Note: the PDK is modified. The flow below ran on IHP SG13G2 with a modified .lib file, in which the cells' delays, pin capacitances and power were randomly rescaled. The results are therefore not those of the original IHP SG13G2. The other PDK files (.lef, .gds, wire RC) are unchanged.

[src/rtl/numeric_pkg.sv]
// Shared numeric constants and state encoding for the alpha settle/capture path.
// alpha values are Q5.15 reciprocals of the bisection root (ONE_Q = 1.0).
package numeric_pkg;

    localparam int ALPHA_W = 20;
    localparam int Q_FRAC  = 15;
    localparam int ONE_Q   = 32768;

    localparam int DEF_TOL        = 1;
    localparam int DEF_SETTLE_CNT = 4;
    localparam int DEF_TIMEOUT    = 64;

    localparam logic [1:0] ST_IDLE  = 2'd0;
    localparam logic [1:0] ST_TRACK = 2'd1;
    localparam logic [1:0] ST_HOLD  = 2'd2;

    function automatic logic [7:0] sat_inc8(input logic [7:0] v);
        return (v == 8'hFF) ? v : v + 8'd1;
    endfunction

endpackage

[src/rtl/alpha_absdiff.sv]
// Unsigned |a - b| on W-bit operands with a W+1-bit result.
// Purely combinational; shared by convergence checkers.
module alpha_absdiff #(
    parameter int W = 20
) (
    input  logic [W-1:0] a,
    input  logic [W-1:0] b,
    output logic [W:0]   d
);

    logic [W:0] a_x;
    logic [W:0] b_x;

    assign a_x = {1'b0, a};
    assign b_x = {1'b0, b};
    assign d   = (a_x >= b_x) ? (a_x - b_x) : (b_x - a_x);

endmodule

[src/rtl/alpha_settle_capture.sv]
// Tracks bisection alpha after each restart, captures on settle or timeout.
// Build option ALPHA_AVG_EN: capture the mean of the last two samples.
module alpha_settle_capture
    import numeric_pkg::*;
#(
    parameter int W          = ALPHA_W,
    parameter int TOL        = DEF_TOL,
    parameter int SETTLE_CNT = DEF_SETTLE_CNT,
    parameter int TIMEOUT    = DEF_TIMEOUT
) (
    input  logic         clk,
    input  logic         reset,
    input  logic [W-1:0] alpha_in,
    input  logic         restart,
    output logic [W-1:0] alpha_out,
    output logic         alpha_valid,
    input  logic         alpha_ready,
    output logic         timeout_flag,
    output logic [7:0]   iter_count
);

    localparam logic [W:0] TOL_V = (W+1)'(TOL);
    localparam logic [7:0] SET_V = 8'(SETTLE_CNT);
    localparam logic [7:0] TMO_V = 8'(TIMEOUT);

    logic [1:0]   state_q;
    logic [W-1:0] prev_q;
    logic [7:0]   stable_q;
    logic [7:0]   iter_q;
    logic [W-1:0] out_q;
    logic         valid_q;
    logic         tflag_q;

    logic [W:0]   diff;
    logic         is_stable;
    logic [7:0]   stable_nxt;
    logic [7:0]   iter_nxt;
    logic         conv;
    logic         tmo;
    logic [W-1:0] cap;

    alpha_absdiff #(.W(W)) u_absdiff (
        .a (alpha_in),
        .b (prev_q),
        .d (diff)
    );

    assign is_stable  = (diff <= TOL_V);
    assign stable_nxt = is_stable ? stable_q + 8'd1 : 8'd0;
    assign iter_nxt   = sat_inc8(iter_q);
    assign conv       = is_stable && (stable_nxt == SET_V);
    assign tmo        = (iter_nxt == TMO_V);

`ifdef ALPHA_AVG_EN
    logic [W:0] pair_sum;
    // Truncating mean hides the one-LSB dither of the bisection output.
    assign pair_sum = {1'b0, alpha_in} + {1'b0, prev_q};
    assign cap      = pair_sum[W:1];
`else
    assign cap = alpha_in;
`endif

    always_ff @(posedge clk or negedge reset) begin
        if (!reset) begin
            state_q  <= ST_IDLE;
            prev_q   <= '0;
            stable_q <= '0;
            iter_q   <= '0;
            out_q    <= '0;
            valid_q  <= 1'b0;
            tflag_q  <= 1'b0;
        end else if (restart) begin
            // Restart wins in every state; an unaccepted result is dropped.
            state_q  <= ST_TRACK;
            prev_q   <= alpha_in;
            stable_q <= '0;
            iter_q   <= '0;
            valid_q  <= 1'b0;
            tflag_q  <= 1'b0;
        end else begin
            case (state_q)
                ST_IDLE: begin
                    state_q <= ST_IDLE;
                end
                ST_TRACK: begin
                    prev_q   <= alpha_in;
                    iter_q   <= iter_nxt;
                    stable_q <= stable_nxt;
                    if (conv || tmo) begin
                        out_q   <= cap;
                        valid_q <= 1'b1;
                        tflag_q <= !conv;
                        state_q <= ST_HOLD;
                    end
                end
                ST_HOLD: begin
                    if (alpha_ready) begin
                        valid_q <= 1'b0;
                        state_q <= ST_IDLE;
                    end
                end
                default: begin
                    state_q <= ST_IDLE;
                    valid_q <= 1'b0;
                end
            endcase
        end
    end

    assign alpha_out    = out_q;
    assign alpha_valid  = valid_q;
    assign timeout_flag = tflag_q;
    assign iter_count   = iter_q;

endmodule

[config.mk]
export PLATFORM = ihp-sg13g2
export DESIGN_NAME = alpha_settle_capture
export DESIGN_NICKNAME = d
export VERILOG_FILES = /design/src/rtl/numeric_pkg.sv /design/src/rtl/alpha_absdiff.sv /design/src/rtl/alpha_settle_capture.sv
export SDC_FILE = /design/constraint.sdc
export NUM_CORES = 1
export LEC_CHECK = 0
export BUFFER_PORTS_ARGS = -buffer_cell sg13g2_buf_4
export CORE_MARGIN = 22
export CORE_UTILIZATION = 56
export DETAILED_ROUTE_END_ITERATION = 6
export LIB_FILES = /design/modified/sg13g2_stdcell_typ_1p20V_25C.lib
export PLACE_DENSITY = 0.9
export SLEW_MARGIN = 25
export SYNTH_ARGS = -nofsm -noshare
export SYNTH_HDL_FRONTEND = slang
export SYNTH_HIERARCHICAL = 1
export SYNTH_SLANG_ARGS = --single-unit
export TNS_END_PERCENT = 20
[constraint.sdc]
create_clock -name clk -period 3.8 [get_ports clk]
set_input_delay 0.57 -clock clk [delete_from_list [all_inputs] [get_ports clk]]
set_output_delay 0.57 -clock clk [all_outputs]
set_load 0.02 [all_outputs]
[ihp-sg13g2_excerpts/config.mk]
# Some lines of ihp-sg13g2/config.mk
# A value set with ?= is a default, which the design's own settings replace.
export DONT_USE_CELLS += \
sg13g2_lgcp_1 \
sg13g2_sighold \
sg13g2_slgcp_1 \
sg13g2_dfrbp_2
export CORE_MARGIN ?= 17.5
export PLACE_DENSITY ?= 0.65
export MIN_ROUTING_LAYER    ?= Metal2
export MAX_ROUTING_LAYER    ?= Metal5
[ihp-sg13g2_excerpts/tech.lef]
# Some lines of ihp-sg13g2/lef/sg13g2_tech.lef
LAYER Metal2
  TYPE ROUTING ;
  DIRECTION VERTICAL ;
  PITCH 0.48 ;
  WIDTH 0.20 ;
END Metal2
LAYER Metal3
  TYPE ROUTING ;
  DIRECTION HORIZONTAL ;
  PITCH 0.42 ;
  WIDTH 0.20 ;
END Metal3
LAYER Metal4
  TYPE ROUTING ;
  DIRECTION VERTICAL ;
  PITCH 0.48 ;
  WIDTH 0.20 ;
END Metal4
LAYER Metal5
  TYPE ROUTING ;
  DIRECTION HORIZONTAL ;
  PITCH 0.42 ;
  WIDTH 0.20 ;
END Metal5
# Some lines of ihp-sg13g2/lef/sg13g2_stdcell.lef
SITE CoreSite
  CLASS CORE ;
  SIZE 0.48 BY 3.78 ;
END CoreSite
[ihp-sg13g2_excerpts/setRC.tcl]
# Some lines of ihp-sg13g2/setRC.tcl
# Resistance in kohm and capacitance in pF, per um of wire. Final timing uses extracted values instead.
set_layer_rc -layer Metal2 -resistance 2.53519E-03 -capacitance 1.69121E-04
set_layer_rc -layer Metal3 -resistance 1.54329E-03 -capacitance 1.82832E-04
set_layer_rc -layer Metal4 -resistance 6.31424E-04 -capacitance 1.66454E-04
set_layer_rc -layer Metal5 -resistance 6.84051E-04 -capacitance 8.57431E-05
set_wire_rc -signal -resistance 2.07259E-03 -capacitance 1.73072E-04
set_wire_rc -clock -resistance 2.48603E-03 -capacitance 1.44812E-04
[ihp-sg13g2_excerpts/modified/cells.lib]
/* modified .lib (not the original values) */
/* Excerpt of the modified library that the flow read. Cells: for some kinds of gate, the type with
   the most instances after synthesis (run 1). Some cells of the worst setup path after layout (run
   1) are included. Some of that path's arcs have their delay table, with only the index points near
   the path's slews and loads. Where several tables fit an arc's edges, the slowest sets its delay;
   tables that set no delay on this path are left out. The other tables are samples, cut to their
   first index points. Everything else is left out. */
/* /design/modified/sg13g2_stdcell_typ_1p20V_25C.lib (modified) */
library (sg13g2_stdcell_typ_1p20V_25C) {
  delay_model : table_lookup;
  capacitive_load_unit (1,pf);
  leakage_power_unit : "1pW";
  time_unit : "1ns";
  voltage_unit : "1V";
  nom_voltage : 1.2;
  power_lut_template (POWER_7x7ds1) {
    variable_1 : input_transition_time;
    variable_2 : total_output_net_capacitance;
  }
  lu_table_template (TIMING_DELAY_7x7ds1) {
    variable_1 : input_net_transition;
    variable_2 : total_output_net_capacitance;
  }
  power_lut_template (passive_POWER_7x1ds1) {
    variable_1 : input_transition_time;
  }
  cell (sg13g2_a21oi_1) {
    area : 9.072;
    cell_leakage_power : 206.059;
    pin (Y) {
      direction : "output";
      function : "!((A1*A2)+B1)";
    }
    pin (A1) {
      direction : "input";
      capacitance : 0.00244128;
      rise_capacitance : 0.0024186;
      fall_capacitance : 0.00246396;
    }
    pin (A2) {
      direction : "input";
      capacitance : 0.00247009;
      rise_capacitance : 0.00250761;
      fall_capacitance : 0.00243256;
    }
    pin (B1) {
      direction : "input";
      capacitance : 0.00233141;
      rise_capacitance : 0.00238853;
      fall_capacitance : 0.00227431;
    }
  }
  cell (sg13g2_a221oi_1) {
    area : 14.5152;
    pin (Y) {
      direction : "output";
      function : "!((A1*A2)+(B1*B2)+C1)";
      timing () {
        related_pin : "B2";
        timing_sense : negative_unate;
        timing_type : combinational;
        when : "(A1 * !A2 * B1 * !C1)";
        cell_rise (TIMING_DELAY_7x7ds1) {
          index_1 ("0.0186, 0.0966, 0.174");
          index_2 ("0.001, 0.0234");
          values ( \
            "0.166371, 0.475695", \
            "0.211214, 0.523265", \
            "0.244108, 0.564729" \
          );
        }
      }
    }
    pin (A1) {
      direction : "input";
      capacitance : 0.00240291;
      rise_capacitance : 0.00238241;
      fall_capacitance : 0.0024234;
    }
    pin (A2) {
      direction : "input";
      capacitance : 0.002432;
      rise_capacitance : 0.00247112;
      fall_capacitance : 0.00239289;
    }
    pin (B1) {
      direction : "input";
      capacitance : 0.00236887;
      rise_capacitance : 0.00236213;
      fall_capacitance : 0.00237561;
    }
    pin (B2) {
      direction : "input";
      capacitance : 0.00244668;
      rise_capacitance : 0.00249905;
      fall_capacitance : 0.00239431;
    }
    pin (C1) {
      direction : "input";
      capacitance : 0.00231328;
      rise_capacitance : 0.00237603;
      fall_capacitance : 0.00225053;
    }
  }
  cell (sg13g2_and2_1) {
    area : 9.072;
    cell_leakage_power : 214.672;
    pin (X) {
      direction : "output";
      function : "(A*B)";
      timing () {
        related_pin : "A";
        timing_sense : positive_unate;
        timing_type : combinational;
        cell_rise (TIMING_DELAY_7x7ds1) {
          index_1 ("0.0186, 0.0966, 0.174");
          index_2 ("0.001, 0.0234, 0.039");
          values ( \
            "0.0596677, 0.121574, 0.160907", \
            "0.0886385, 0.151421, 0.190685", \
            "0.10765, 0.171176, 0.210643" \
          );
        }
      }
    }
    pin (A) {
      direction : "input";
      capacitance : 0.00272054;
      rise_capacitance : 0.00272248;
      fall_capacitance : 0.00271859;
    }
    pin (B) {
      direction : "input";
      capacitance : 0.00271365;
      rise_capacitance : 0.00277077;
      fall_capacitance : 0.00265653;
    }
  }
  cell (sg13g2_buf_1) {
    area : 7.2576;
    cell_leakage_power : 92.6663;
    pin (X) {
      direction : "output";
      function : "A";
    }
    pin (A) {
      direction : "input";
      capacitance : 0.00201442;
      rise_capacitance : 0.00204053;
      fall_capacitance : 0.0019883;
    }
  }
  cell (sg13g2_buf_2) {
    area : 9.072;
    pin (X) {
      direction : "output";
      function : "A";
      timing () {
        related_pin : "A";
        timing_sense : positive_unate;
        timing_type : combinational;
        cell_fall (TIMING_DELAY_7x7ds1) {
          index_1 ("0.0186, 0.0966");
          index_2 ("0.001, 0.0468");
          values ( \
            "0.0714258, 0.143405", \
            "0.113875, 0.187374" \
          );
        }
      }
    }
    pin (A) {
      direction : "input";
      capacitance : 0.00233114;
      rise_capacitance : 0.00237007;
      fall_capacitance : 0.00229221;
    }
  }
  cell (sg13g2_dfrbpq_1) {
    area : 48.9888;
    cell_leakage_power : 495.201;
    pin (Q) {
      direction : "output";
      function : "IQ";
    }
    pin (CLK) {
      direction : "input";
      capacitance : 0.00199417;
      rise_capacitance : 0.00213793;
      fall_capacitance : 0.00182645;
      internal_power () {
        rise_power (passive_POWER_7x1ds1) {
          index_1 ("0.0186, 0.0966");
          values ( \
            "0.00905838, 0.00874161" \
          );
        }
      }
    }
    pin (D) {
      direction : "input";
      capacitance : 0.00102213;
      rise_capacitance : 0.00101486;
      fall_capacitance : 0.0010294;
    }
    pin (RESET_B) {
      direction : "input";
      capacitance : 0.0036624;
      rise_capacitance : 0.00366954;
      fall_capacitance : 0.00365643;
    }
    ff (IQ,IQN) {
      clear : "RESET_B'";
      clocked_on : "CLK";
      next_state : "D";
    }
  }
  cell (sg13g2_dfrbpq_2) {
    area : 50.8032;
    pin (Q) {
      direction : "output";
      function : "IQ";
      timing () {
        related_pin : "CLK";
        timing_sense : non_unate;
        timing_type : rising_edge;
        cell_rise (TIMING_DELAY_7x7ds1) {
          index_1 ("0.0186, 0.0966");
          index_2 ("0.001, 0.0468");
          values ( \
            "0.242845, 0.346905", \
            "0.297291, 0.401338" \
          );
        }
      }
    }
    pin (CLK) {
      direction : "input";
      capacitance : 0.00200092;
      rise_capacitance : 0.00214493;
      fall_capacitance : 0.00183291;
    }
    pin (D) {
      direction : "input";
      capacitance : 0.00102476;
      rise_capacitance : 0.0010176;
      fall_capacitance : 0.00103193;
    }
    pin (RESET_B) {
      direction : "input";
      capacitance : 0.00369412;
      rise_capacitance : 0.00370158;
      fall_capacitance : 0.0036879;
    }
    ff (IQ,IQN) {
      clear : "RESET_B'";
      clocked_on : "CLK";
      next_state : "D";
    }
  }
  cell (sg13g2_inv_1) {
    area : 5.4432;
    cell_leakage_power : 60.4831;
    pin (Y) {
      direction : "output";
      function : "!(A)";
      timing () {
        related_pin : "A";
        timing_sense : negative_unate;
        timing_type : combinational;
        cell_rise (TIMING_DELAY_7x7ds1) {
          index_1 ("0.0186, 0.0966, 0.174");
          index_2 ("0.001, 0.0234");
          values ( \
            "0.0248833, 0.102725", \
            "0.0481984, 0.154129", \
            "0.0598458, 0.194846" \
          );
        }
      }
    }
    pin (A) {
      direction : "input";
      capacitance : 0.00223661;
      rise_capacitance : 0.00227698;
      fall_capacitance : 0.00219625;
    }
  }
  cell (sg13g2_mux2_1) {
    area : 18.144;
    cell_leakage_power : 367.045;
    pin (X) {
      direction : "output";
      function : "(!S*A0)+(S*A1)";
      timing () {
        related_pin : "S";
        timing_sense : negative_unate;
        timing_type : combinational;
        when : "(A0 * !A1)";
        cell_rise (TIMING_DELAY_7x7ds1) {
          index_1 ("0.0186, 0.0966");
          index_2 ("0.001, 0.0234");
          values ( \
            "0.115562, 0.184804", \
            "0.148863, 0.218209" \
          );
        }
      }
      internal_power () {
        related_pin : "S";
        rise_power (POWER_7x7ds1) {
          index_1 ("0.0186, 0.0966");
          index_2 ("0.001, 0.0234");
          values ( \
            "0.00816909, 0.00851163", \
            "0.00808689, 0.00841206" \
          );
        }
      }
    }
    pin (A0) {
      direction : "input";
      capacitance : 0.00211322;
      rise_capacitance : 0.00214549;
      fall_capacitance : 0.00208094;
    }
    pin (A1) {
      direction : "input";
      capacitance : 0.0021923;
      rise_capacitance : 0.00222444;
      fall_capacitance : 0.00216016;
    }
    pin (S) {
      direction : "input";
      capacitance : 0.00383824;
      rise_capacitance : 0.00387341;
      fall_capacitance : 0.00380306;
    }
  }
  cell (sg13g2_nand2_1) {
    area : 7.2576;
    cell_leakage_power : 72.3086;
    pin (Y) {
      direction : "output";
      function : "!(A*B)";
    }
    pin (A) {
      direction : "input";
      capacitance : 0.00279935;
      rise_capacitance : 0.00283981;
      fall_capacitance : 0.00275889;
    }
    pin (B) {
      direction : "input";
      capacitance : 0.00288878;
      rise_capacitance : 0.00300315;
      fall_capacitance : 0.00277439;
    }
  }
  cell (sg13g2_nand2_2) {
    area : 10.8864;
    pin (Y) {
      direction : "output";
      function : "!(A*B)";
      timing () {
        related_pin : "A";
        timing_sense : negative_unate;
        timing_type : combinational;
        cell_fall (TIMING_DELAY_7x7ds1) {
          index_1 ("0.174, 0.3294, 0.6408");
          index_2 ("0.001, 0.0468");
          values ( \
            "0.0695283, 0.236719", \
            "0.0877858, 0.30178", \
            "0.114242, 0.398741" \
          );
        }
      }
    }
    pin (A) {
      direction : "input";
      capacitance : 0.00542387;
      rise_capacitance : 0.00551369;
      fall_capacitance : 0.00533406;
    }
    pin (B) {
      direction : "input";
      capacitance : 0.00554174;
      rise_capacitance : 0.00577374;
      fall_capacitance : 0.00530973;
    }
  }
  cell (sg13g2_nor2_1) {
    area : 7.2576;
    cell_leakage_power : 135.165;
    pin (Y) {
      direction : "output";
      function : "!(A+B)";
    }
    pin (A) {
      direction : "input";
      capacitance : 0.00316231;
      rise_capacitance : 0.00313267;
      fall_capacitance : 0.00319195;
    }
    pin (B) {
      direction : "input";
      capacitance : 0.00303582;
      rise_capacitance : 0.00311248;
      fall_capacitance : 0.00295915;
    }
  }
  cell (sg13g2_nor4_2) {
    area : 21.7728;
    pin (Y) {
      direction : "output";
      function : "!(A+B+C+D)";
      timing () {
        related_pin : "C";
        timing_sense : negative_unate;
        timing_type : combinational;
        cell_rise (TIMING_DELAY_7x7ds1) {
          index_1 ("0.0966, 0.174");
          index_2 ("0.001, 0.0468, 0.078");
          values ( \
            "0.147411, 0.502565, 0.739365", \
            "0.167782, 0.533654, 0.77076" \
          );
        }
      }
    }
    pin (A) {
      direction : "input";
      capacitance : 0.00598924;
      rise_capacitance : 0.00592004;
      fall_capacitance : 0.00605842;
    }
    pin (B) {
      direction : "input";
      capacitance : 0.00594585;
      rise_capacitance : 0.0059278;
      fall_capacitance : 0.00596388;
    }
    pin (C) {
      direction : "input";
      capacitance : 0.00589894;
      rise_capacitance : 0.00592816;
      fall_capacitance : 0.00586973;
    }
    pin (D) {
      direction : "input";
      capacitance : 0.00575533;
      rise_capacitance : 0.00594743;
      fall_capacitance : 0.00556323;
    }
  }
  cell (sg13g2_o21ai_1) {
    area : 9.072;
    cell_leakage_power : 105.111;
    pin (Y) {
      direction : "output";
      function : "!((A1+A2)*B1)";
      timing () {
        related_pin : "A1";
        timing_sense : negative_unate;
        timing_type : combinational;
        cell_fall (TIMING_DELAY_7x7ds1) {
          index_1 ("0.0966, 0.174");
          index_2 ("0.0234, 0.039");
          values ( \
            "0.160665, 0.219979", \
            "0.187731, 0.249388" \
          );
        }
      }
      internal_power () {
        related_pin : "B1";
        rise_power (POWER_7x7ds1) {
          index_1 ("0.0186, 0.0966, 0.174");
          index_2 ("0.001, 0.0234, 0.039");
          values ( \
            "0.00138091, 0.00179967, 0.00179346", \
            "0.00125586, 0.00160722, 0.00163899", \
            "0.00137676, 0.00148926, 0.00160045" \
          );
        }
      }
    }
    pin (A1) {
      direction : "input";
      capacitance : 0.00266352;
      rise_capacitance : 0.0027367;
      fall_capacitance : 0.00259035;
    }
    pin (A2) {
      direction : "input";
      capacitance : 0.00263907;
      rise_capacitance : 0.00278676;
      fall_capacitance : 0.00249139;
    }
    pin (B1) {
      direction : "input";
      capacitance : 0.00253561;
      rise_capacitance : 0.0026067;
      fall_capacitance : 0.00246452;
    }
  }
  cell (sg13g2_or4_1) {
    area : 14.5152;
    cell_leakage_power : 182.44;
    pin (X) {
      direction : "output";
      function : "(A+B+C+D)";
      timing () {
        related_pin : "A";
        timing_sense : positive_unate;
        timing_type : combinational;
        cell_rise (TIMING_DELAY_7x7ds1) {
          index_1 ("0.0186, 0.0966, 0.174");
          index_2 ("0.001, 0.0234");
          values ( \
            "0.0587685, 0.119356", \
            "0.0962481, 0.156703", \
            "0.122147, 0.183676" \
          );
        }
      }
    }
    pin (A) {
      direction : "input";
      capacitance : 0.00243258;
      rise_capacitance : 0.00244496;
      fall_capacitance : 0.0024202;
    }
    pin (B) {
      direction : "input";
      capacitance : 0.00234732;
      rise_capacitance : 0.00238032;
      fall_capacitance : 0.00231434;
    }
    pin (C) {
      direction : "input";
      capacitance : 0.00231653;
      rise_capacitance : 0.00236445;
      fall_capacitance : 0.00226861;
    }
    pin (D) {
      direction : "input";
      capacitance : 0.00223935;
      rise_capacitance : 0.00233738;
      fall_capacitance : 0.00214133;
    }
  }
  cell (sg13g2_tielo) {
    area : 7.2576;
    cell_leakage_power : 91.3998;
    pin (L_LO) {
      direction : "output";
      function : "0";
    }
  }
  cell (sg13g2_xor2_1) {
    area : 14.5152;
    cell_leakage_power : 280.922;
    pin (X) {
      direction : "output";
      function : "(A^B)";
      timing () {
        related_pin : "B";
        timing_sense : positive_unate;
        timing_type : combinational;
        when : "!A";
        cell_rise (TIMING_DELAY_7x7ds1) {
          index_1 ("0.0966, 0.174, 0.3294");
          index_2 ("0.001, 0.0234, 0.039");
          values ( \
            "0.148646, 0.33157, 0.457043", \
            "0.178455, 0.361486, 0.486942", \
            "0.222466, 0.405945, 0.531702" \
          );
        }
      }
    }
    pin (A) {
      direction : "input";
      capacitance : 0.00563036;
      rise_capacitance : 0.00569738;
      fall_capacitance : 0.00556334;
    }
    pin (B) {
      direction : "input";
      capacitance : 0.0050329;
      rise_capacitance : 0.00511243;
      fall_capacitance : 0.00495336;
    }
  }
}
# results with the modified .lib
After elaboration in Yosys (flattened, before gate mapping):

Index checks and enable logic that the tools add are counted.

* register bits after elaboration: 60
* word-level logic and storage cells: 52
* output and inout bits: 30
* input bits: 24

* equality and inequality tests: 8
* reduce and logical (&&, ||, !) cells: 10
* bitwise operators: 1
* add/sub/neg operators: 4
* multiplexer cells: 20
* magnitude comparators: 2

Operators with widths (number)
* 8-bit two-way mux: 6
* 20-bit by 20-bit subtractor with 21-bit output: 2
* 20-bit two-way mux: 2
* 21-bit by 1-bit <= comparator with 1-bit output (second input constant): 1
* 21-bit two-way mux: 1
* 20-bit >= comparator: 1
* 8-bit by 1-bit adder with 8-bit output (second input constant): 2
* 8-bit by 3-bit equality test with 1-bit output (second input constant): 1
* 8-bit by 7-bit equality test with 1-bit output (second input constant): 1
* 8-bit equality test (second input constant): 1
* 1-bit two-way mux: 6
* 2-bit two-way mux: 3
* 3-bit != test (second input constant): 2
* 3-bit AND reduction: 2
* 2-bit one-hot mux with 2 select lines: 1
* 2-bit AND reduction: 2
* 2-bit nonzero test: 2
* 1-bit one-hot mux with 3 select lines: 1
* 2-bit by 1-bit equality test with 1-bit output (second input constant): 1
* 2-bit equality test (second input constant): 1
* 2-bit logical NOT: 1
* 2-bit != test (second input constant): 1
* 1-bit logical AND: 1
* 1-bit logical NOT: 1
* 2 further kinds: 2

Longest topological paths before layout:

Gate-level depths: netlist (run 1).

* word-level depth: 10
* gate-level depth with buffers: 19
* mapped depth without buffers: 14

Cells and area by module:

Netlist (run 1), hierarchy kept.

By module, submodules not included
* alpha_settle_capture: cells each 212, area each 4780.7 um^2, instances 1, sequential area each 2939.3 um^2
* alpha_absdiff: cells each 468, area each 4720.8 um^2, instances 1, sequential area each 0.0 um^2

Worst setup path after synthesis (run 1):

No wires, ideal clock.

* path kind: in2reg
* from: in alpha_in[8]
* to: reg out_q[19], in the netlist alpha_out[19]
* required time: 3627 ps
* stages on the path: 18
* path buffers: 4
* library setup time: 173 ps
* arrival: 3491 ps
* setup slack: 137 ps
* cells stage by stage: buf_2 xnor2_1 nand4_1 buf_1 and2_1 a21oi_2 a221oi_1 nor3_2 buf_8 mux2_2 a221oi_1 a22oi_1 nor4_2 nand3_1 nor3_2 o21ai_1 buf_4 mux2_1

* longest elaborated chain between the ends: 8
* elaborated cells between the ends (all ways): 10
* those cells by class: add/sub: 2; order compare: 2; eq/ne: 1; mux: 2; reduce/logical: 3

Ends and longest elaborated chain
* start: declaration: RTL line alpha_settle_capture.sv:13 `input logic [W-1:0] alpha_in,`
* 20-bit by 20-bit subtractor with 21-bit output / 20-bit >= comparator (equally long branches): RTL line alpha_absdiff.sv:16 `assign d = (a_x >= b_x) ? (a_x - b_x) : (b_x - a_x);`
* 21-bit two-way mux (*): RTL line alpha_absdiff.sv:16
* named net diff[15]: RTL line alpha_settle_capture.sv:34 `logic [W:0] diff;`
* 21-bit by 1-bit <= comparator with 1-bit output (*): RTL line alpha_settle_capture.sv:48 `assign is_stable = (diff <= TOL_V);`
* 8-bit two-way mux: RTL line alpha_settle_capture.sv:49 `assign stable_nxt = is_stable ? stable_q + 8'd1 : 8'd0;`
* 8-bit by 3-bit equality test with 1-bit output: RTL line alpha_settle_capture.sv:51 `assign conv = is_stable && (stable_nxt == SET_V);`
* 1-bit logical AND (*): RTL line alpha_settle_capture.sv:51
* 1-bit logical OR (*): RTL line alpha_settle_capture.sv:89 `if (conv || tmo) begin`
* 3-bit AND reduction (no line) (*)
* end signal: assignment: RTL line alpha_settle_capture.sv:90 `out_q <= cap;`
* end: declaration: RTL line alpha_settle_capture.sv:30 `logic [W-1:0] out_q;`

Mark *: on every way through the listed nets, which the timed path passes. The rest lies on a longest branch.
A chain may end at the register's enable or synchronous reset.

Final worst setup path (run 1):

* from: reg prev_q[5]
* to: reg out_q[7], in the netlist alpha_out[7]

* longest elaborated chain between the ends: 8
* elaborated cells between the ends (all ways): 10
* those cells by class: add/sub: 2; order compare: 2; eq/ne: 1; mux: 2; reduce/logical: 3

Ends and longest elaborated chain
* start: declaration: RTL line alpha_settle_capture.sv:27 `logic [W-1:0] prev_q;`
* start signal: assignment: RTL line alpha_settle_capture.sv:75 `prev_q <= alpha_in;`
* start signal: assignment: RTL line alpha_settle_capture.sv:86 `prev_q <= alpha_in;`
* 20-bit by 20-bit subtractor with 21-bit output / 20-bit >= comparator (equally long branches): RTL line alpha_absdiff.sv:16
* 21-bit two-way mux (*): RTL line alpha_absdiff.sv:16
* named net diff[18]: RTL line alpha_settle_capture.sv:34
* 21-bit by 1-bit <= comparator with 1-bit output (*): RTL line alpha_settle_capture.sv:48
* 8-bit two-way mux: RTL line alpha_settle_capture.sv:49
* 8-bit by 3-bit equality test with 1-bit output: RTL line alpha_settle_capture.sv:51
* 1-bit logical AND (*): RTL line alpha_settle_capture.sv:51
* 1-bit logical OR (*): RTL line alpha_settle_capture.sv:89
* 3-bit AND reduction (no line) (*)

Marked as above.

The excerpt's cells in the synthesized netlist (run 1):

Cells by type
* dfrbpq_1: number 60, area of all instances 2939.3 um^2
* mux2_1: number 59, area of all instances 1070.5 um^2
* nor2_1: number 59, area of all instances 428.2 um^2
* o21ai_1: number 58, area of all instances 526.2 um^2
* nand2_1: number 49, area of all instances 355.6 um^2
* a21oi_1: number 44, area of all instances 399.2 um^2
* inv_1: number 35, area of all instances 190.5 um^2
* buf_1: number 29, area of all instances 210.5 um^2
* xor2_1: number 19, area of all instances 275.8 um^2
* a221oi_1: number 18, area of all instances 261.3 um^2
* and2_1: number 10, area of all instances 90.7 um^2
* buf_2: number 8, area of all instances 72.6 um^2
* or4_1: number 7, area of all instances 101.6 um^2
* nor4_2: number 4, area of all instances 87.1 um^2
* tielo: number 1, area of all instances 7.3 um^2
* other types (21): number 220, area of all instances 2485.2 um^2
* all cells: number 680, area of all instances 9501.5 um^2

Worst setup path after layout (run 1), arc by arc:

Extracted parasitics: loads include the wires, and delays are computed at the effective capacitance, not at the whole load.

* path kind: reg2reg
* clock arrival at the launching flip-flop: 0.3731 ns

Arc by arc
* dfrbpq_2: timing arc CLK -> Q, edges rise -> rise, wire delay to the input 0.0000 ns, input slew 0.0364 ns, output load 0.0279 pF, arc delay 0.3162 ns
* xor2_1: timing arc B -> X, edges rise -> rise, wire delay to the input 0.0005 ns, input slew 0.0984 ns, output load 0.0182 pF, arc delay 0.2894 ns
* nor2_1: timing arc A -> Y, edges rise -> fall, wire delay to the input 0.0001 ns, input slew 0.2414 ns, output load 0.0080 pF, arc delay 0.1386 ns
* o21ai_1: timing arc B1 -> Y, edges fall -> rise, wire delay to the input 0.0001 ns, input slew 0.0928 ns, output load 0.0103 pF, arc delay 0.0807 ns
* nand4_1: timing arc D -> Y, edges rise -> fall, wire delay to the input 0.0002 ns, input slew 0.1334 ns, output load 0.0102 pF, arc delay 0.2211 ns
* a221oi_1: timing arc A2 -> Y, edges fall -> rise, wire delay to the input 0.0001 ns, input slew 0.1748 ns, output load 0.0080 pF, arc delay 0.3621 ns
* buf_2: timing arc A -> X, edges rise -> rise, wire delay to the input 0.0001 ns, input slew 0.2614 ns, output load 0.0130 pF, arc delay 0.1838 ns
* nor3_2: timing arc B -> Y, edges rise -> fall, wire delay to the input 0.0002 ns, input slew 0.0540 ns, output load 0.0075 pF, arc delay 0.0602 ns
* buf_2: timing arc A -> X, edges fall -> fall, wire delay to the input 0.0001 ns, input slew 0.0955 ns, output load 0.0257 pF, arc delay 0.1527 ns
* buf_2: timing arc A -> X, edges fall -> fall, wire delay to the input 0.0002 ns, input slew 0.0614 ns, output load 0.0386 pF, arc delay 0.1541 ns
* mux2_1: timing arc S -> X, edges fall -> fall, wire delay to the input 0.0008 ns, input slew 0.0838 ns, output load 0.0046 pF, arc delay 0.1442 ns
* a221oi_1: timing arc B2 -> Y, edges fall -> rise, wire delay to the input 0.0000 ns, input slew 0.0429 ns, output load 0.0074 pF, arc delay 0.2684 ns
* a22oi_1: timing arc B1 -> Y, edges rise -> fall, wire delay to the input 0.0001 ns, input slew 0.2430 ns, output load 0.0095 pF, arc delay 0.2183 ns
* nor4_2: timing arc C -> Y, edges fall -> rise, wire delay to the input 0.0002 ns, input slew 0.1605 ns, output load 0.0085 pF, arc delay 0.2235 ns
* nand2_2: timing arc A -> Y, edges rise -> fall, wire delay to the input 0.0001 ns, input slew 0.1845 ns, output load 0.0102 pF, arc delay 0.1049 ns
* nor3_2: timing arc B -> Y, edges fall -> rise, wire delay to the input 0.0001 ns, input slew 0.0768 ns, output load 0.0071 pF, arc delay 0.1419 ns
* o21ai_1: timing arc A1 -> Y, edges rise -> fall, wire delay to the input 0.0000 ns, input slew 0.1121 ns, output load 0.0304 pF, arc delay 0.1927 ns
* buf_8: timing arc A -> X, edges fall -> fall, wire delay to the input 0.0003 ns, input slew 0.1813 ns, output load 0.0524 pF, arc delay 0.1696 ns
* mux2_1: timing arc S -> X, edges fall -> rise, wire delay to the input 0.0027 ns, input slew 0.0466 ns, output load 0.0053 pF, arc delay 0.1409 ns

* arrival: 3.9422 ns
* required time: 4.0035 ns
* setup slack: 0.0613 ns

# results with the modified .lib
==> impl_metrics.py, run 1 <==
metrics = {
    "run_status": {
        "status": "finished with violations",
        "violations": "max-fanout violations",
    },
    "power": {
        "leakage_nw": 609,
        "power_mw": 1.51,
        "ir_worst_vdd_v": 0.00302,
        "power-per-cell-area_nw_per_um2": 136,
    },
    "routing": {
        "drt_first_iter_violations": 625,
        "dr_total_vias": 5714,
        "drcViolationCount": 0,
        "antenna_left": 0,
        "dr.pass1.iters": 5,
        "via_per_inst": 6.96,
        "wl_per_cell_um": 26.7,
        "totalWireLength_um": 21900,
    },
    "clock_tree": {
        "cts.sinks": 60,
        "cts.root.buffer_cell": "buf_4",
        "path_clk_slew_ps": 40,
        "htreeDepth": 4,
        "numCtsBuffers": 17,
        "clock_path_buffers": 2,
        "clock_latency_ps": 380,
        "cts_tree": "built",
    },
    "worst_setup_path": {
        "r2r-start": "prev_q[5]",
        "crit_path_start_kind": "flip-flop",
        "crit_fanout": 8,
        "ff2ff_path_depth": 18,
        "critPathKind": "reg -> reg",
        "timing.rr.end": "alpha_out[7]",
        "end_kind": "flip-flop",
        "cp.required_ps": 4000,
        "r2r_setup_slack_ps": 60,
        "cp_data_arrival_time_ps": 3940,
    },
    "synthesis": {
        "netlist_area_um2": 9490,
        "syn_inst": 679,
        "yosysWarnings": 4,
        "synth_fp_nets": 703,
        "avgSynthCellArea_um2": 14.0,
    },
    "sta": {
        "slew_violations": 0,
        "fmax_ghz": 0.267,
        "fin_skew_ps": 11.4,
        "holdWs_ps": 415,
        "maxSlewHeadroom_pct": 81.5,
        "fin_tns_setup_ps": 0,
        "tightest_slew_ps": 464,
        "final-setup-viol-count": 0,
        "post-route-min-period_ps": 3740,
        "hold_violations": 0,
        "period_share_pct": 98.4,
        "drv_fanout": 1,
    },
    "floorplanning": {
        "tap_cells": 0,
        "placementRows": 34,
        "core_area_um2": 16700,
        "start_util_pct": 56.8,
        "io_pins": 54,
        "fp.dieArea_um2": 30300,
        "die_width_um": 174,
        "die_h_um": 174,
    },
    "global_route": {
        "grtUsageTotal_pct": 9.46,
        "grt_max_degree": 17,
        "grt-ovfl-total": 0,
        "grt_antenna_before_repair": 0,
        "grt_pass1_wl_um": 34000,
        "grt_pass1_vias": 5191,
    },
    "placement": {
        "place_area_um2": 10500,
        "port_buffers": 53,
        "dp_hpwl_um": 17000,
        "gp_congestion": 0.516,
    },
    "layout": {
        "drive_gt1_share_pct": 13.2,
        "stdcell_area_um2": 11100,
        "final_cell_mix": "buf_1 (108), mux2_1 (59), nor2_1 (58), o21ai_1 (58), buf_4 (54)",
        "nets": 843,
        "area_delta_synth_final_pct": 17.4,
        "fin_util_pct": 66.6,
        "num_antenna_cells": 0,
        "final_common_cell": "buf_1",
    },
    "hold_path": {
        "whs_path_depth": 2,
        "holdPathEnd": "stable_q[2]",
        "hp-start": "restart",
        "hold_path.class": "in -> reg",
    },
    "flow_run": {
        "maxCapViolCount": 0,
    },
}
==> how the worst max path moves through the flow <==
stage	startpoint	depth (start not counted)	slack, ps	endpoint
floorplan	alpha_in[8]	18	140	alpha_out[19]
global placement	alpha_in[9]	17	-20	alpha_out[6]
detailed placement	alpha_in[10]	18	-120	stable_q[4]
CTS	prev_q[11]	17	40	stable_q[4]
global route	prev_q[0]	19	-150	stable_q[4]
finish	prev_q[5]	18	60	alpha_out[7]
==> per-layer routing <==
| metal | GRT usage (%) | wire length, µm | vias to the layer above |
|---|---|---|---|
| Metal4 | 0.328 | 2150 | 4 |
| Metal2 | 26.0 | 11100 | 2586 |
| Metal3 | 13.1 | 8710 | 401 |
| Metal5 | 0 | 10 | - |
| Metal1 | - | - | 2723 |
==> flip-flops by register name, indices dropped and copies added, names as in the netlist <==
signal and count:
stable_q 8, alpha_out 20, alpha_valid 1, timeout_flag 1, state_q 2, iter_count 8
prev_q 20
==> cell type report <==
class                      instances  area [µm²]
clock buffer                      21         421
fill                             793        5580
inverter                          35         191
multi-input combinational        535        5890
sequential                        60        2950
tie                                1        7.26
timing repair buffer             169        1680
==> timing repair <==
action	4_1_cts	5_1_grt
resized for setup	0	18
endpoints found under the setup margin	0	32
hold buffers	0	0
setup buffers	0	18
==> report_power, final <==
part           internal (mW)  switching (mW)  total (mW)
clock                  0.303           0.169       0.473
sequential             0.705          0.0116       0.716
combinational          0.133           0.187       0.320
total                   1.14           0.368        1.51
==> per-stage QoR <==
| stage | setup WS (ps) | instances |
|---|---|---|
| final | 61.3 | 821 |
| after global routing | -148 | 821 |
| after CTS | 36.8 | 803 |
| after detailed placement | -122 | 782 |
| after global placement | -17.0 | 782 |
| after floorplan | 137 | 679 |
==> worst max-delay path: stages, from the launching register on <==
cell and delay [ps]:
dfrbpq_2 320, xor2_1 290, nor2_1 140, o21ai_1 80, nand4_1 220, a221oi_1 360
buf_2 180, nor3_2 60, buf_2 150, buf_2 150, mux2_1 140, a221oi_1 270
a22oi_1 220, nor4_2 220, nand2_2 100, nor3_2 140, o21ai_1 190, buf_8 170
mux2_1 140
(Power assumes the default switching activity.)
==> run 2, diff against run 1 <==
--- a/config.mk
+++ b/config.mk
@@ -10,10 +10,9 @@
 export CORE_UTILIZATION = 56
 export DETAILED_ROUTE_END_ITERATION = 6
 export LIB_FILES = /design/modified/sg13g2_stdcell_typ_1p20V_25C.lib
-export PLACE_DENSITY = 0.9
+export PLACE_DENSITY = 0.79
 export SLEW_MARGIN = 25
 export SYNTH_ARGS = -nofsm -noshare
 export SYNTH_HDL_FRONTEND = slang
-export SYNTH_HIERARCHICAL = 1
 export SYNTH_SLANG_ARGS = --single-unit
 export TNS_END_PERCENT = 20
# results with the modified .lib
==> impl_metrics.py, run 2 <==
metrics = {
    "worst_setup_path": {
        "crit_path_start_kind": "flip-flop",
        "critPathMaxStageDelay_ps": 370,
        "cp_data_arrival_time_ps": 3830,
        "critPathMostFrequentCell": "nand4_1",
        "critical_path.slowest_cell": "nor3_1",
        "ff2ff_path_depth": 15,
        "cp.required_ps": 4000,
        "end_kind": "flip-flop",
        "crit_path_cell_trace": "xnor2_1 > nand4_1 > nor3_1 > nor4_2 > nor2_2 > buf_1 > nand4_1 > and3_1 > nor4_2 > nand4_1 > a21oi_2 > o21ai_1 > buf_2 > buf_8 > mux2_1",
        "crit_fanout": 8,
        "critPathKind": "reg -> reg",
    },
    "synthesis": {
        "avgSynthCellArea_um2": 13.5,
        "synth-simple-area-share_pct": 30.3,
        "synth_cell_types": 39,
        "synthTopCellsByArea": "dfrbpq_1 (31%), o21ai_1 (7.5%), mux2_1 (6.6%)",
        "synth_top_cell_area_share_pct": 30.7,
        "syn_inst": 709,
        "synth_common_cells": "o21ai_1 (79), a21oi_1 (62), dfrbpq_1 (60), nand2_1 (58), nor2_1 (42)",
        "yosysMostFrequentCell": "o21ai_1",
        "synth_compound_area_share_pct": 19.5,
        "netlist_area_um2": 9570,
        "synthXorXnorAreaFrac_pct": 4.86,
        "ys_seq_area_share_pct": 30.7,
        "synth_area_leader_cell": "dfrbpq_1",
        "yosysWarnings": 1,
        "synth-seq-cells": 60,
        "yosys-mux-area-fraction_pct": 6.64,
        "synth_fp_nets": 733,
        "synth_comb_area_leader": "simple AND/OR/NAND/NOR gates",
        "ys.flop_type": "dfrbpq_1",
    },
    "power": {
        "power-per-cell-area_nw_per_um2": 137,
        "ir_worst_vdd_v": 0.00269,
        "power_mw": 1.46,
        "leakage_nw": 647,
    },
    "sta": {
        "hold_violations": 0,
        "period_share_pct": 95.6,
        "post-route-min-period_ps": 3630,
        "maxSlewHeadroom_pct": 82.3,
        "fin_skew_ps": 6.39,
        "drv_fanout": 1,
        "slew_violations": 0,
        "tightest_slew_ps": 444,
        "fin_tns_setup_ps": 0,
        "fmax_ghz": 0.275,
        "final-setup-viol-count": 0,
    },
    "routing": {
        "via_per_inst": 6.93,
        "antenna_left": 0,
        "metal3_length_um": 8600,
        "dr_wl_metal4_um": 1490,
        "dr.pass1.iters": 5,
        "drcViolationCount": 0,
        "totalWireLength_um": 20300,
        "drt_first_iter_violations": 396,
        "dr_total_vias": 5454,
        "drt-metal2-wl_um": 10200,
        "wl_per_cell_um": 25.8,
    },
    "layout": {
        "area_delta_synth_final_pct": 10.9,
        "drive_gt1_share_pct": 10.9,
        "num_antenna_cells": 0,
        "final_cell_mix": "o21ai_1 (79), a21oi_1 (62), dfrbpq_1 (60), nand2_1 (58), buf_1 (55)",
        "nets": 809,
        "final_common_cell": "o21ai_1",
    },
    "floorplanning": {
        "start_util_pct": 57.0,
        "io_pins": 54,
        "placementRows": 34,
        "core_area_um2": 16800,
        "die_width_um": 175,
        "tap_cells": 0,
        "fp.dieArea_um2": 30500,
        "die_h_um": 175,
    },
    "clock_tree": {
        "cts_resized": 0,
        "cts.root.buffer_cell": "buf_4",
        "numCtsBuffers": 17,
        "cts_hold_buf": 0,
        "cts.sinks": 60,
        "post-cts-setup-buffer-count": 0,
        "clock_path_buffers": 2,
        "path_clk_slew_ps": 40,
        "cts_tree": "built",
        "clock_latency_ps": 370,
        "htreeDepth": 4,
    },
    "hold_path": {
        "whs_path_depth": 2,
        "hold_path.class": "in -> reg",
    },
    "global_route": {
        "grt_pass1_vias": 5141,
        "grt_pass1_wl_um": 31800,
        "grt_max_degree": 17,
        "grt-ovfl-total": 0,
        "grt_antenna_before_repair": 0,
        "grtUsageTotal_pct": 8.78,
    },
    "placement": {
        "gp_congestion": 0.515,
        "port_buffers": 53,
        "dp_hpwl_um": 16400,
    },
    "flow_run": {
        "maxCapViolCount": 0,
    },
    "run_status": {
        "violations": "max-fanout violations",
        "status": "finished with violations",
    },
}
## run 2: cell count changes in the layout (fill, tap and decap cells not counted), sizes merged, moves of 10 or more
cell / change
buf: -61
mux2: -25
o21ai: +21
a21oi: +19
nor2: -16
and2: +11
nand2: +10
or2: +10
## run 2: layout make-up
class,instances,area (µm²)
inverters,32,176
clock buffers,21,421
fillers,871,6170
flip-flops and latches,60,2940
multi-input cells,566,5870
repair buffers,108,1200
## run 2: final timing paths
path | startpoint | endpoint | slack [ps]
max | prev_q[9] | alpha_out[18] | 170
min reg2reg | alpha_out[15] | alpha_out[15] | 410
min | restart | iter_count[7] | 390
max in group asynchronous | reset | prev_q[5] | 2400
min in group asynchronous | reset | alpha_out[15] | 470
max reg2reg | prev_q[9] | alpha_out[18] | 170
## run 2: power by group
part           internal, mW  switching, mW  total, mW
sequential            0.703         0.0108      0.713
combinational         0.107          0.174      0.282
clock                 0.302          0.159      0.462
## run 2: kinds of logic after synthesis
group | count (synthesis)
DFF | 60
buffers and inverters | 83
xor gates and xnor gates | 32
muxes | 35
AOI/OAI and AO/OA | 186
and+or+nand+nor | 313
## run 2: metal layers
layer	up-vias	global-route usage (%)	share of wire [%]
Metal1	2684	-	-
Metal2	2490	22.4	50
Metal3	272	13.3	42
Metal4	8	0.535	7.3
Metal5	-	0	0.29
## run 2: stage by stage
stage          setup WS [ps]  util, %  hold WS, ps  cell area, µm²  std cells
2_1_floorplan            523        -          379            9570        709
3_3_place_gp           -49.3     60.4          401           10100        759
3_5_place_dp            -162     60.4          403           10100        759
4_1_cts                  118     62.9          367           10600        780
5_1_grt                -16.5     63.2          363           10600        787
6_report                 165     63.2          393           10600        787
## run 2: critical path: cells and delay by family (launching register included)
kind	cells	cell delay, ps
AOI/OAI and AO/OA	2	310
xor gates and xnor gates	1	350
buffers and inverters	3	410
DFF	1	360
muxes	1	140
and+or+nand+nor	8	1910
==> run 3, diff against run 2 <==
--- a/config.mk
+++ b/config.mk
@@ -10,7 +10,7 @@
 export CORE_UTILIZATION = 56
 export DETAILED_ROUTE_END_ITERATION = 6
 export LIB_FILES = /design/modified/sg13g2_stdcell_typ_1p20V_25C.lib
-export PLACE_DENSITY = 0.79
+export PLACE_DENSITY = 0.9
 export SLEW_MARGIN = 25
 export SYNTH_ARGS = -nofsm -noshare
 export SYNTH_HDL_FRONTEND = slang
==> constraint.sdc (replaced) <==
create_clock -name clk -period 3.8 [get_ports clk]
set_input_delay 0.38 -clock clk [delete_from_list [all_inputs] [get_ports clk]]
set_output_delay 0.38 -clock clk [all_outputs]
set_load 0.02 [all_outputs]
# results with the modified .lib
==> impl_metrics.py, run 3 (same netlist as run 2, synthesis figures left out) <==
metrics = {
    "sta": {
        "final-setup-viol-count": 0,
        "fin_skew_ps": 3.65,
        "fmax_ghz": 0.269,
        "maxSlewHeadroom_pct": 79.4,
        "tightest_slew_ps": 517,
        "hold_violations": 0,
        "fin_ws_ps": 86.3,
        "holdWs_ps": 208,
        "post-route-min-period_ps": 3710,
        "slew_violations": 0,
        "period_share_pct": 97.7,
        "drv_fanout": 1,
        "fin_tns_setup_ps": 0,
    },
    "clock_tree": {
        "numCtsBuffers": 17,
        "htreeDepth": 4,
        "clock_latency_ps": 380,
        "clock_path_buffers": 2,
        "cts_tree": "built",
        "cts.sinks": 60,
        "path_clk_slew_ps": 40,
        "cts.root.buffer_cell": "buf_4",
    },
    "worst_setup_path": {
        "ff2ff_path_depth": 18,
        "crit_path_start_kind": "flip-flop",
        "critPathKind": "reg -> reg",
        "r2r-start": "prev_q[5]",
        "cp_data_arrival_time_ps": 3920,
        "crit_fanout": 8,
        "critical_path.slowest_cell": "nor4_2",
        "critPathMaxStageDelay_ps": 360,
        "crit_path_cell_trace": "buf_1 > nor2b_1 > a21oi_2 > a21o_1 > a21oi_1 > nor4_2 > nor2_2 > buf_1 > a21o_1 > a22oi_1 > and4_1 > nand4_1 > buf_2 > a21oi_2 > o21ai_1 > buf_8 > buf_2 > mux2_1",
        "r2r_setup_slack_ps": 90,
        "timing.rr.end": "alpha_out[0]",
        "end_kind": "flip-flop",
        "cp.required_ps": 4010,
    },
    "layout": {
        "final_cell_mix": "o21ai_1 (79), a21oi_1 (62), dfrbpq_1 (60), nand2_1 (58)",
        "num_antenna_cells": 0,
        "stdcell_count": 787,
        "drive_gt1_share_pct": 11.3,
        "nets": 809,
        "area_delta_synth_final_pct": 11.1,
        "final_common_cell": "o21ai_1",
        "fillers": 852,
    },
    "placement": {
        "place_inst": 752,
        "gp_congestion": 0.512,
        "port_buffers": 53,
        "dp_slack_ps": 43.8,
        "dp_hpwl_um": 16700,
    },
    "power": {
        "power_mw": 1.47,
        "p_int_mw": 1.12,
        "leakage_nw": 654,
        "power.switching_uw": 356,
        "power-per-cell-area_nw_per_um2": 139,
        "combPwrFrac_pct": 19.8,
        "pwr-share-clk_pct": 31.8,
        "power_frac_seq_pct": 48.4,
        "ir_worst_vdd_v": 0.00310,
        "switching_share_pct": 24.1,
    },
    "floorplanning": {
        "core_area_um2": 16800,
        "fp.dieArea_um2": 30500,
        "start_util_pct": 57.0,
        "io_pins": 54,
        "die_width_um": 175,
        "tap_cells": 0,
        "die_h_um": 175,
        "placementRows": 34,
    },
    "flow_run": {
        "maxCapViolCount": 0,
    },
    "routing": {
        "drcViolationCount": 0,
        "wl_per_cell_um": 26.5,
        "drt_first_iter_violations": 616,
        "dr.pass1.iters": 5,
        "dr_total_vias": 5703,
        "antenna_left": 0,
        "via_per_inst": 7.25,
        "totalWireLength_um": 20800,
    },
    "hold_path": {
        "hp-start": "restart",
        "hold_path.class": "in -> reg",
        "holdPathEnd": "stable_q[1]",
        "whs_path_depth": 2,
    },
    "global_route": {
        "grt-ovfl-total": 0,
        "grt_pass1_wl_um": 33000,
        "grt_pass1_vias": 5205,
        "grtUsageTotal_pct": 9.15,
        "grt_antenna_before_repair": 0,
        "grt_max_degree": 17,
    },
    "run_status": {
        "status": "finished with violations",
        "violations": "max-fanout violations",
    },
}
run 3: stage by stage:
step           area (µm²)  utilization, %
6_report            10600            63.3
3_5_place_dp        10100            60.1
4_1_cts             10500            62.6
3_3_place_gp        10100            60.1
2_1_floorplan        9570               -
5_1_grt             10600            63.3
run 3: power by group through the flow:
stage / logic, mW / clock network [mW] / registers [mW]
floorplan: 0.206 / 0 / 0.715
global placement: 0.262 / 0 / 0.720
detailed placement: 0.273 / 0 / 0.721
CTS: 0.275 / 0.473 / 0.713
global route: 0.317 / 0.496 / 0.715
finish: 0.291 / 0.468 / 0.714
run 3: final cells by class:
| class | instances | area, µm² | share of cell area, % |
|---|---|---|---|
| timing repair buffer | 108 | 1210 | 11.4 |
| inverter | 32 | 176 | 1.66 |
| multi-input combinational | 566 | 5880 | 55.4 |
| sequential | 60 | 2940 | 27.7 |
| clock buffer | 21 | 421 | 3.96 |
run 3: worst max-delay path, delay by kind of cell, from the launching register on:
kind,cells,cell delay (ps)
AO/OA/AOI/OAI,7,1230
buffers and inverters,5,800
flip-flops,1,280
AND/OR/NAND/NOR,5,1050
multiplexers,1,160
run 3: what timing repair did:
action                                  in CTS  in global routing
endpoints found under the setup margin       0                 29
setup buffers                                0                 14
resized for setup                            0                  2
hold buffers                                 0                  0
run 3: worst max path at each step:
| stage | start | slack [ps] | endpoint | depth (start not counted) |
|---|---|---|---|---|
| after floorplan | alpha_in[6] | 710 | alpha_out[0] | 16 |
| after global placement | alpha_in[9] | 220 | alpha_out[5] | 16 |
| after detailed placement | alpha_in[9] | 40 | alpha_out[3] | 16 |
| after CTS | prev_q[9] | 70 | alpha_out[3] | 15 |
| after global routing | prev_q[5] | -110 | alpha_out[3] | 18 |
| final | prev_q[5] | 90 | alpha_out[0] | 18 |
run 3: per-layer routing:
layer   GRT usage (%)  vias up  routed length [µm]
Metal2           24.9     2610               10300
Metal5              0        -                  10
Metal1              -     2690                   -
Metal4          0.654        6                2130
Metal3           12.7      397                8400
